File: src/rtl/ahbl_pkg.sv
// Shared AHB-Lite encodings and the default-slave state type.
package ahbl_pkg;

    localparam logic [1:0] HTRANS_IDLE   = 2'b00;
    localparam logic [1:0] HTRANS_BUSY   = 2'b01;
    localparam logic [1:0] HTRANS_NONSEQ = 2'b10;
    localparam logic [1:0] HTRANS_SEQ    = 2'b11;

    localparam logic HRESP_OKAY  = 1'b0;
    localparam logic HRESP_ERROR = 1'b1;

    // Address bits [31:28] select one of 16 pages of 256 MB.
    localparam int PAGE_W = 4;

    typedef enum logic [1:0] {
        DS_OK   = 2'd0,
        DS_ERR1 = 2'd1,
        DS_ERR2 = 2'd2
    } dflt_state_t;

endpackage

File: src/rtl/ahbl_default_slave.sv
// Built-in default slave: answers unmapped accesses with the two-cycle
// AHB-Lite ERROR response.
//
// state   | meaning
// --------+---------------------------------------------------------
// DS_OK   | idle, zero-wait OKAY (HREADYOUT=1, HRESP=0)
// DS_ERR1 | first ERROR cycle, stall the master (HREADYOUT=0, HRESP=1)
// DS_ERR2 | second ERROR cycle, complete it (HREADYOUT=1, HRESP=1)
module ahbl_default_slave
    import ahbl_pkg::*;
(
    input  logic HCLK,
    input  logic HRESET,
    input  logic accept_miss,
    output logic HREADYOUT,
    output logic HRESP
);

    dflt_state_t state;

    // State and registered outputs advance together; ERR1 always moves on,
    // even if the master cancels its pending transfer.
    always_ff @(posedge HCLK or posedge HRESET) begin
        if (HRESET) begin
            state     <= DS_OK;
            HREADYOUT <= 1'b1;
            HRESP     <= HRESP_OKAY;
        end else begin
            case (state)
                DS_OK: begin
                    if (accept_miss) begin
                        state     <= DS_ERR1;
                        HREADYOUT <= 1'b0;
                        HRESP     <= HRESP_ERROR;
                    end
                end
                DS_ERR1: begin
                    state     <= DS_ERR2;
                    HREADYOUT <= 1'b1;
                    HRESP     <= HRESP_ERROR;
                end
                DS_ERR2: begin
                    if (accept_miss) begin
                        state     <= DS_ERR1;
                        HREADYOUT <= 1'b0;
                        HRESP     <= HRESP_ERROR;
                    end else begin
                        state     <= DS_OK;
                        HREADYOUT <= 1'b1;
                        HRESP     <= HRESP_OKAY;
                    end
                end
                default: begin
                    state     <= DS_OK;
                    HREADYOUT <= 1'b1;
                    HRESP     <= HRESP_OKAY;
                end
            endcase
        end
    end

endmodule

File: src/rtl/ahbl_splitter_n.sv
// N-port AHB-Lite splitter: page decode on HADDR[31:28] into one-hot
// selects, data-phase response mux, and a built-in default slave for
// unmapped pages.
module ahbl_splitter_n
    import ahbl_pkg::*;
#(
    parameter int                   NS       = 4,
    parameter int                   DW       = 32,
    parameter logic [NS*PAGE_W-1:0] PAGE_MAP = {4'h8, 4'h4, 4'h2, 4'h0},
    parameter logic [31:0]          ERR_DATA = 32'hBADDBEEF
)(
    input  logic             HCLK,
    input  logic             HRESET,
    input  logic [31:0]      HADDR,
    input  logic [1:0]       HTRANS,
    output logic             HREADY,
    output logic [DW-1:0]    HRDATA,
    output logic             HRESP,
    output logic [NS-1:0]    S_HSEL,
    input  logic [NS*DW-1:0] S_HRDATA,
    input  logic [NS-1:0]    S_HREADYOUT,
    input  logic [NS-1:0]    S_HRESP
);

    localparam logic [DW-1:0] ERR_DATA_DW = DW'(ERR_DATA);

    logic [NS-1:0] sel_d;
    logic          dflt_d;
    logic          hit;
    logic          accept_miss;
    logic          ds_ready;
    logic          ds_resp;
    logic          unused_bits;

    // Only the page bits take part in decode; the low address bits and
    // the SEQ/NONSEQ distinction are irrelevant here.
    assign unused_bits = ^{HADDR[27:0], HTRANS[0]};

    // Page decode; the first matching slot claims the page so duplicate
    // page IDs never produce more than one select.
    always_comb begin
        S_HSEL = '0;
        hit    = 1'b0;
        for (int i = 0; i < NS; i++) begin
            if (!hit && (HADDR[31:28] == PAGE_MAP[i*PAGE_W +: PAGE_W])) begin
                S_HSEL[i] = 1'b1;
                hit       = 1'b1;
            end
        end
    end

    assign accept_miss = HTRANS[1] & HREADY & ~hit;

    // Capture the data-phase owner whenever the bus is ready; IDLE/BUSY
    // leave nobody selected so they complete as zero-wait OKAY.
    always_ff @(posedge HCLK or posedge HRESET) begin
        if (HRESET) begin
            sel_d  <= '0;
            dflt_d <= 1'b0;
        end else if (HREADY) begin
            if (HTRANS[1]) begin
                sel_d  <= S_HSEL;
                dflt_d <= ~hit;
            end else begin
                sel_d  <= '0;
                dflt_d <= 1'b0;
            end
        end
    end

    ahbl_default_slave u_default_slave (
        .HCLK        (HCLK),
        .HRESET      (HRESET),
        .accept_miss (accept_miss),
        .HREADYOUT   (ds_ready),
        .HRESP       (ds_resp)
    );

    // Data-phase response mux; sel_d is one-hot or zero.
    always_comb begin
        HREADY = 1'b1;
        HRESP  = HRESP_OKAY;
        HRDATA = ERR_DATA_DW;
        if (dflt_d) begin
            HREADY = ds_ready;
            HRESP  = ds_resp;
        end
        for (int i = 0; i < NS; i++) begin
            if (sel_d[i]) begin
                HREADY = S_HREADYOUT[i];
                HRESP  = S_HRESP[i];
                HRDATA = S_HRDATA[DW*i +: DW];
            end
        end
    end

endmodule
File: config.mk
export PLATFORM = ihp-sg13g2
export DESIGN_NAME = ahbl_splitter_n
export DESIGN_NICKNAME = d
export VERILOG_FILES = /design/src/rtl/ahbl_pkg.sv /design/src/rtl/ahbl_default_slave.sv /design/src/rtl/ahbl_splitter_n.sv
export SDC_FILE = /design/constraint.sdc
export NUM_CORES = 1
export LEC_CHECK = 0
export ABC_CLOCK_PERIOD_IN_PS = 1300
export BUFFER_PORTS_ARGS = -buffer_cell sg13g2_buf_2
export CELL_PAD_IN_SITES_DETAIL_PLACEMENT = 0
export CELL_PAD_IN_SITES_GLOBAL_PLACEMENT = 2
export CORE_MARGIN = 30
export CORE_UTILIZATION = 16
export DETAILED_ROUTE_END_ITERATION = 12
export PLACE_DENSITY = 0.87
export SLEW_MARGIN = 20
export SYNTH_ARGS = -nofsm -noshare
export SYNTH_HDL_FRONTEND = slang
export SYNTH_SLANG_ARGS = --single-unit
File: constraint.sdc
create_clock -name HCLK -period 1.3 [get_ports HCLK]
set_clock_uncertainty 0.05 [all_clocks]
set_input_delay 0.26 -clock HCLK [delete_from_list [all_inputs] [get_ports HCLK]]
set_output_delay 0.26 -clock HCLK [all_outputs]
set_load 0.005 [all_outputs]
==> results.py, run 1 <==
metrics = {
    "final_layout": {
        "drive_gt1_frac": 0.484,
        "area_growth_pct": 85.0,
        "final_cell_mix": "193 x buf_2, 57 x inv_1, 44 x a21oi_1",
        "stdcell_area_um2": 5000,
        "nets": 654,
        "fillCellCount": 1193,
        "insertedDiodeCount": 0,
        "final_common_cell": "buf_2",
    },
    "yosys": {
        "syn_inst": 261,
        "ys_ff_latch": 9,
        "synth_top_area_share": 0.175,
        "synth.net_count": 433,
        "yosysSeqAreaShare": 0.163,
        "synth.distinct_cells": 27,
        "ys_top_cells_by_area": "a21oi_1 17%, dfrbpq_1 16%, a22oi_1 14%",
        "ys_warn_count": 1,
        "yosys.area.top_type": "a21oi_1",
        "syn-cell-area_um2": 2700,
        "syn_area_per_cell_um2": 10.4,
        "ys.flop_type": "dfrbpq_1",
    },
    "global_route": {
        "grt-ovfl-total": 0,
        "antenna_found_initial": 0,
        "grt_usage": 0.0495,
        "grt_pass1_vias": 2569,
        "grt_pass1_wl_mm": 19.5,
        "grt_max_degree": 9,
    },
    "placement": {
        "portBuffers": 180,
        "postPlaceCellArea_um2": 4510,
        "place_hpwl_mm": 12.6,
        "place_congestion": 0.612,
    },
    "clocking": {
        "cts_buffers": 3,
        "cts_htree_levels": 1,
        "cts-root-buf": "buf_4",
        "cts_hold_buf": 0,
        "cts_tree": "done",
        "cts_buffer_depth": 2,
        "cts.sinks": 9,
        "path_clk_slew_ps": 40,
        "insertion_delay_ps": 170,
    },
    "route": {
        "via_count": 2510,
        "dr.pass1.iters": 4,
        "drc": 0,
        "routedWlPerCell_um": 29.7,
        "drt-total-wl_mm": 14.3,
        "ant_nets": 0,
        "vias_per_cell": 5.22,
        "drtIter0Drc": 145,
    },
    "floorplan": {
        "taps": 0,
        "fp.coreArea_um2": 16700,
        "rows": 34,
        "dieHeight_um": 190,
        "die_w_um": 190,
        "ios": 210,
        "start_util": 0.162,
        "dieArea_um2": 36100,
    },
    "timing": {
        "setup_viol_count_final": 3,
        "worst_pin_slew_ps": 225,
        "whs_ps": 201,
        "timing_hold_violations_final": 0,
        "slew_headroom": 0.910,
        "finalCritPeriodShare": 1.01,
        "final.min_clock_period_ps": 1310,
        "drv_fanout": 0,
        "slew_viol_final": 0,
        "max_freq_mhz": 765,
        "fin_ws_ps": -7.75,
        "grt_setup_unrepaired": "true",
    },
    "setup_path": {
        "worst_ep_required_time_ps": 990,
        "path_cells": "nor2b_2, a22oi_1, o21ai_1, mux2_1, buf_2",
        "path_max_fanout": 8,
        "cpMaxStageDelayCell": "dfrbpq_2",
        "slowest_delay_ps": 210,
        "startpoint_type": "flop",
        "crit_type": "reg2out",
        "end_kind": "primary output",
        "arrival_ps": 1000,
    },
    "outcome": {
        "violations": "negative setup slack",
        "status": "complete, but fails checks",
    },
    "power_and_ir_drop": {
        "p_leak_nw": 758,
        "peakVddDrop_mv": 3.65,
        "p_per_area_nw_per_um2": 264,
    },
    "worst_hold_path": {
        "hold_path.class": "reg2reg",
    },
    "flow_run": {
        "max_cap_violations": 0,
    },
}
worst max-delay path: cells and delay by family (launching register included):
| family | cells | cell delay [ps] |
|---|---|---|
| compound gates | 2 | 220 |
| buf+inv | 1 | 80 |
| flops | 1 | 210 |
| mux | 1 | 120 |
| simple gates | 1 | 210 |
routing by layer:
metal   GRT usage  wire [um]  up-vias
Metal2      0.118       7500     1121
Metal5          0          0        -
Metal4          0        141        0
Metal1          -          -     1349
Metal3     0.0838       6660       40
logic make-up (layout without fill, tap and decap cells):
family,after synthesis,count (layout),synth area share
AO/OA/AOI/OAI,128,128,0.458
buffers and inverters,78,298,0.189
flip-flops,9,9,0.163
multiplexers,11,11,0.0739
AND/OR/NAND/NOR,35,35,0.116
cell type report:
type                       count  area [um^2]  share of cell area
clock buffer                   3         43.5             0.00871
multi-input combinational    174         1790               0.359
clock inverter                 1         5.44             0.00109
timing repair buffer         236         2380               0.476
inverter                      58          327              0.0653
sequential                     9          448              0.0897
power by group:
part,internal [mW],switching [mW]
sequential,0.449,0.0244
clock,0.0868,0.0603
combinational,0.398,0.301
total,0.934,0.386
cells in the mapped netlist, types with 3 or more instances:
cell type	number
a21oi_1	52
dfrbpq_1	9
inv_1	56
nand2b_1	3
nor2_1	3
a22oi_1	34
nor4_1	3
buf_2	6
o21ai_1	39
nand2_1	12
buf_1	11
mux2_1	11
and2_1	3
nand3_1	4
worst paths after layout:
check,cells after the start,slack [ps],to,startpoint
setup / recovery,5,-8,HRDATA[30],sel_d[0]
hold / removal,1,200,u_default_slave.state[1],u_default_slave.state[1]
setup reg to reg,9,80,u_default_slave.HREADYOUT,sel_d[0]
hold reg to reg,1,200,u_default_slave.state[1],u_default_slave.state[1]
max in group asynchronous,3,660,u_default_slave.HRESP,HRESET
min in group asynchronous,2,260,sel_d[0],HRESET
stage by stage:
| step | setup TNS [ps] | worst slack [ps] | total power, mW | utilization | std cells |
|---|---|---|---|---|---|
| 2_1_floorplan | 0 | 289 | 0.748 | - | 261 |
| 3_3_place_gp | -1.65 | -1.65 | 1.08 | 0.271 | 461 |
| 3_5_place_dp | 0 | 16.3 | 1.09 | 0.271 | 462 |
| 4_1_cts | -306 | -39.2 | 1.26 | 0.283 | 471 |
| 5_1_grt | -1710 | -100 | 1.42 | 0.300 | 481 |
| 6_report | -15.3 | -7.75 | 1.32 | 0.300 | 481 |
repair_timing:
action,4_1_cts,5_1_grt
resized for setup,21,27
pin swaps,10,21
setup buffers,5,10
setup endpoints to repair,33,32
sequential cells by signal, indices dropped and copies added (netlist names):
name,count
sel_d,4
dflt_d,1
u_default_slave.state,2
u_default_slave.HREADYOUT,1
u_default_slave.HRESP,1
Power figures use the tool's default switching activity.
==> run 2: changes to the inputs <==
--- a/config.mk
+++ b/config.mk
@@ -9,7 +9,7 @@
 export BUFFER_PORTS_ARGS = -buffer_cell sg13g2_buf_2
 export CELL_PAD_IN_SITES_DETAIL_PLACEMENT = 0
 export CELL_PAD_IN_SITES_GLOBAL_PLACEMENT = 2
-export CORE_MARGIN = 30
+export CORE_MARGIN = 17
 export CORE_UTILIZATION = 16
 export DETAILED_ROUTE_END_ITERATION = 12
 export PLACE_DENSITY = 0.87
==> run 2 against run 1 <==
Effect of this change: the run still ends with negative setup slack unresolved; sequential power is essentially flat; final area shrank 4.5%; global-route usage grew 0.46 points; critical path depth grew 2; flip-flop and latch count is the same; combinational power shrank 10%; count of clock-buffer cells in the layout is the same; sequential share of layout area grew 0.42 points; first-iteration DRC count grew 0.69%; critical path type unchanged; critical endpoint is now HRDATA[7].
==> results.py, run 2 (synthesized netlist as in run 1, its figures left out) <==
metrics = {
    "clocking": {
        "cts_htree_levels": 1,
        "insertion_delay_ps": 170,
        "cts_buffers": 3,
        "path_clk_slew_ps": 40,
        "cts-root-buf": "buf_4",
        "cts_tree": "done",
        "cts_buffer_depth": 2,
        "cts.sinks": 9,
        "cts_hold_buf": 0,
    },
    "final_layout": {
        "insertedDiodeCount": 0,
        "stdcell_area_um2": 4780,
        "drive_gt1_frac": 0.461,
        "largest_register": "sel_d",
        "top_regs": "sel_d x4, u_default_slave.state x2",
        "stdcell_count": 469,
        "largest_reg_flops": 4,
        "seq_area_um2": 448,
        "final_common_cell": "buf_2",
        "multi_input_area_um2": 1770,
        "area_growth_pct": 76.8,
        "final_cell_mix": "187 x buf_2, 57 x inv_1, 49 x a21oi_1",
        "nets": 642,
        "fillCellCount": 1171,
        "post-route-util": 0.295,
    },
    "power_and_ir_drop": {
        "internal-power_mw": 0.885,
        "swShare": 0.292,
        "p_leak_nw": 734,
        "p_sw_mw": 0.365,
        "p_per_area_nw_per_um2": 262,
        "peakVddDrop_mv": 3.34,
        "clockPowerShare": 0.120,
        "seq_power_share": 0.379,
        "total_power_mw": 1.25,
        "p_comb_frac": 0.501,
    },
    "placement": {
        "postPlaceCellArea_um2": 4490,
        "place_ws_ps": 85.9,
        "place_congestion": 0.565,
        "place_hpwl_mm": 10.5,
        "portBuffers": 180,
        "dp_cells": 455,
    },
    "route": {
        "drtIter0Drc": 146,
        "via_count": 2445,
        "dr.pass1.iters": 4,
        "vias_per_cell": 5.21,
        "drc": 0,
        "drt-total-wl_mm": 11.9,
        "routedWlPerCell_um": 25.5,
        "ant_nets": 0,
    },
    "global_route": {
        "grt_usage": 0.0541,
        "antenna_found_initial": 0,
        "grt-ovfl-total": 0,
        "grt_pass1_wl_mm": 16.5,
        "grt_pass1_vias": 2439,
        "grt_max_degree": 9,
    },
    "outcome": {
        "status": "complete, but fails checks",
        "violations": "negative setup slack",
    },
    "floorplan": {
        "rows": 33,
        "start_util": 0.167,
        "taps": 0,
        "ios": 210,
        "fp.coreArea_um2": 16200,
        "die_w_um": 164,
        "dieHeight_um": 164,
        "dieArea_um2": 26900,
    },
    "timing": {
        "slew_viol_final": 0,
        "whs_ps": 208,
        "max_freq_mhz": 765,
        "drv_fanout": 0,
        "slew_headroom": 0.902,
        "final.min_clock_period_ps": 1310,
        "worst_pin_slew_ps": 245,
        "finalCritPeriodShare": 1.01,
        "grt_setup_unrepaired": "true",
        "setup_tns_ps": -15.9,
        "setup_viol_count_final": 3,
        "timing_hold_violations_final": 0,
        "fin_ws_ps": -7.41,
    },
    "setup_path": {
        "path_max_fanout": 8,
        "worst_ep_required_time_ps": 990,
        "r2r_start": "sel_d[1]",
        "path_cells": "buf_1, buf_8, buf_4, a21oi_1, o21ai_1, a22oi_1, buf_2",
        "end_kind": "primary output",
        "slowest_delay_ps": 220,
        "arrival_ps": 1000,
        "cpMaxStageDelayCell": "dfrbpq_2",
        "cp-startpoint": "sel_d[1]",
        "startpoint_type": "flop",
        "r2r-end": "sel_d[1]",
        "r2r_cells": 6,
        "cp-endpoint": "HRDATA[7]",
        "r2r_slack_ps": 230,
        "crit_type": "reg2out",
    },
    "flow_run": {
        "max_cap_violations": 0,
    },
    "worst_hold_path": {
        "hold_path.class": "reg2reg",
    },
}
## run 2: cell count changes in the layout (fill, tap and decap cells not counted), sizes merged
| cell | before | now |
|---|---|---|
| buf | 239 | 227 |
## run 2: critical path, delay by kind of cell (launching register included)
kind / cells / cell delay [ps]
buffers and inverters: 4 / 360
AOI/OAI and AO/OA: 3 / 240
DFF: 1 / 220
## run 2: worst min path at each step
| stage | cells after the start | end | slack (ps) | startpoint |
|---|---|---|---|---|
| final | 1 | u_default_slave.state[1] | 210 | u_default_slave.state[1] |
| after global routing | 1 | u_default_slave.state[1] | 210 | u_default_slave.state[1] |
| after CTS | 1 | u_default_slave.state[1] | 210 | u_default_slave.state[1] |
| after detailed placement | 1 | u_default_slave.state[1] | 200 | u_default_slave.state[1] |
| after global placement | 1 | u_default_slave.state[1] | 190 | u_default_slave.state[1] |
| after floorplan | 1 | u_default_slave.state[1] | 180 | u_default_slave.state[1] |
## run 2: what timing repair did
item	4_1_cts	5_1_grt
setup endpoints to repair	30	34
gates resized for setup	10	17
pin swaps	11	10
gates cloned	0	0
setup buffers	6	6
## run 2: cell type report
class                   instances  share of cell area
flip-flops and latches          9              0.0938
clock buffers                   3             0.00912
inverters                      58              0.0684
repair buffers                224               0.457
clock inverters                 1             0.00114
multi-input cells             174               0.370
## run 2: power by group through the flow
| stage | Combinational [mW] | Sequential (mW) | Clock (mW) |
|---|---|---|---|
| 2_1_floorplan | 0.282 | 0.465 | 0 |
| 3_3_place_gp | 0.593 | 0.477 | 0 |
| 3_5_place_dp | 0.603 | 0.477 | 0 |
| 4_1_cts | 0.613 | 0.474 | 0.156 |
| 5_1_grt | 0.688 | 0.478 | 0.166 |
| 6_report | 0.626 | 0.474 | 0.150 |
## run 2: metal layers
layer / global-route usage / wire length (um)
Metal5: 0 / 0
Metal4: 0 / 274
Metal3: 0.0831 / 5140
Metal2: 0.140 / 6540
==> run 3: changes to the inputs <==
--- a/config.mk
+++ b/config.mk
@@ -5,14 +5,14 @@
 export SDC_FILE = /design/constraint.sdc
 export NUM_CORES = 1
 export LEC_CHECK = 0
-export ABC_CLOCK_PERIOD_IN_PS = 1300
+export ABC_CLOCK_PERIOD_IN_PS = 1600
 export BUFFER_PORTS_ARGS = -buffer_cell sg13g2_buf_2
 export CELL_PAD_IN_SITES_DETAIL_PLACEMENT = 0
 export CELL_PAD_IN_SITES_GLOBAL_PLACEMENT = 2
-export CORE_MARGIN = 17
-export CORE_UTILIZATION = 16
+export CORE_MARGIN = 20
+export CORE_UTILIZATION = 17
 export DETAILED_ROUTE_END_ITERATION = 12
-export PLACE_DENSITY = 0.87
+export PLACE_DENSITY = 0.91
 export SLEW_MARGIN = 20
 export SYNTH_ARGS = -nofsm -noshare
 export SYNTH_HDL_FRONTEND = slang
==> constraint.sdc (replaced) <==
create_clock -name HCLK -period 1.6 [get_ports HCLK]
set_clock_uncertainty 0.05 [all_clocks]
set_input_delay 0.32 -clock HCLK [delete_from_list [all_inputs] [get_ports HCLK]]
set_output_delay 0.32 -clock HCLK [all_outputs]
set_load 0.005 [all_outputs]
==> run 3 against run 2 <==
Effect of this change: the flow now finishes without violations; critical path depth fell by 1; worst hold slack got worse by 3.4 ps; final cell count shrank 2.3%; count of clock-buffer cells in the layout unchanged; largest cell class unchanged; sequential share of layout area increased by 0.53 points; total power down 22%; clock power shrank 19%; routed wire length decreased by 0.23%; non-clock buffer count is 11 lower; combinational power down 24%.
==> results.py, run 3 (synthesized netlist as in run 1, its figures left out) <==
metrics = {
    "global_route": {
        "antenna_found_initial": 0,
        "grt_pass1_wl_mm": 16.9,
        "grt_pass1_vias": 2424,
        "grt_max_degree": 9,
        "grt_usage": 0.0545,
        "grt-ovfl-total": 0,
    },
    "final_layout": {
        "post-route-util": 0.292,
        "nets": 631,
        "final_cell_mix": "187 x buf_2, 57 x inv_1, 52 x a21oi_1",
        "fillCellCount": 1145,
        "area_growth_pct": 64.7,
        "largest_reg_flops": 4,
        "top_regs": "sel_d x4, u_default_slave.state x2",
        "multi_input_area_um2": 1750,
        "final_common_cell": "buf_2",
        "stdcell_area_um2": 4450,
        "drive_gt1_frac": 0.428,
        "seq_area_um2": 441,
        "largest_register": "sel_d",
        "insertedDiodeCount": 0,
    },
    "clocking": {
        "cts.sinks": 9,
        "insertion_delay_ps": 170,
        "cts_buffers": 3,
        "cts_tree": "done",
        "cts_buffer_depth": 2,
        "path_clk_slew_ps": 40,
        "cts_htree_levels": 1,
        "cts-root-buf": "buf_4",
    },
    "route": {
        "drc": 0,
        "drt-metal2-wl_mm": 6.12,
        "via_count": 2332,
        "wl_metal3_mm": 5.72,
        "drtIter0Drc": 93,
        "ant_nets": 0,
        "dr.pass1.iters": 4,
        "metal4WireLength_um": 85,
        "vias_per_cell": 5.09,
        "routedWlPerCell_um": 26.0,
        "drt-total-wl_mm": 11.9,
    },
    "timing": {
        "timing_hold_violations_final": 0,
        "whs_ps": 205,
        "final.min_clock_period_ps": 1450,
        "grt_setup_unrepaired": "false",
        "setup_tns_ps": 0,
        "slew_viol_final": 0,
        "setup_viol_count_final": 0,
        "finalCritPeriodShare": 0.906,
        "max_freq_mhz": 690,
        "slew_headroom": 0.903,
        "drv_fanout": 0,
        "worst_pin_slew_ps": 244,
    },
    "flow_run": {
        "max_cap_violations": 0,
    },
    "floorplan": {
        "taps": 0,
        "fp.coreArea_um2": 15200,
        "ios": 210,
        "dieArea_um2": 27600,
        "die_w_um": 166,
        "rows": 32,
        "dieHeight_um": 166,
        "start_util": 0.178,
    },
    "power_and_ir_drop": {
        "p_per_area_nw_per_um2": 220,
        "peakVddDrop_mv": 3.08,
        "p_leak_nw": 680,
    },
    "setup_path": {
        "crit_type": "reg2out",
        "startpoint_type": "flop",
        "end_kind": "primary output",
        "arrival_ps": 1080,
        "worst_ep_required_time_ps": 1230,
        "path_max_fanout": 7,
    },
    "outcome": {
        "status": "finished, final reports clean",
    },
    "placement": {
        "postPlaceCellArea_um2": 4370,
        "place_hpwl_mm": 10.7,
        "place_congestion": 0.620,
        "portBuffers": 180,
    },
    "worst_hold_path": {
        "hold_path.class": "reg2reg",
    },
}
-- run 3: worst paths after layout --
path	startpoint	to	slack [ps]	cells after the start
min in group asynchronous	HRESET	sel_d[0]	310	2
min	u_default_slave.state[1]	u_default_slave.state[1]	200	1
max in group asynchronous	HRESET	u_default_slave.state[1]	920	3
max reg2reg	sel_d[1]	sel_d[0]	450	6
min reg2reg	u_default_slave.state[1]	u_default_slave.state[1]	200	1
max	sel_d[1]	HREADY	150	6
-- run 3: cell type report --
cell class                      count  area share
Inverter                           58      0.0726
Clock buffer                        3     0.00979
Multi-Input combinational cell    174       0.394
Timing Repair Buffer              213       0.424
Sequential cell                     9      0.0991
Clock inverter                      1     0.00122
-- run 3: repair_timing --
item | in CTS | in global routing
setup endpoints to repair | 0 | 20
setup buffers | 0 | 3
gates resized for setup | 0 | 3
hold endpoints to repair | 0 | 0
hold buffers | 0 | 0
-- run 3: metrics by stage --
stage               setup WS, ps  std cells  total power [mW]
floorplan                    529        261             0.607
global placement             237        451             0.856
detailed placement           206        451             0.862
CTS                         18.6        455             0.984
global route                49.1        458              1.04
finish                       150        458             0.977
-- run 3: power by group --
group	total [mW]	switching, mW	internal [mW]
sequential	0.382	0.0185	0.363
combinational	0.474	0.217	0.257
clock	0.122	0.0506	0.0705
-- run 3: worst max-delay path, cell delays in order (launching register included) --
cell	delay, ps
dfrbpq_1	260
buf_2	160
a21o_1	150
nor2_2	50
a21o_2	180
inv_4	40
buf_2	80
-- run 3: metal layers --
metal / part of all wire / track usage / up-vias
Metal1: - / - / 1302
Metal2: 0.51 / 0.125 / 1009
Metal3: 0.48 / 0.0958 / 21
Metal4: 0.0071 / 0 / 0
Metal5: 0 / 0 / -
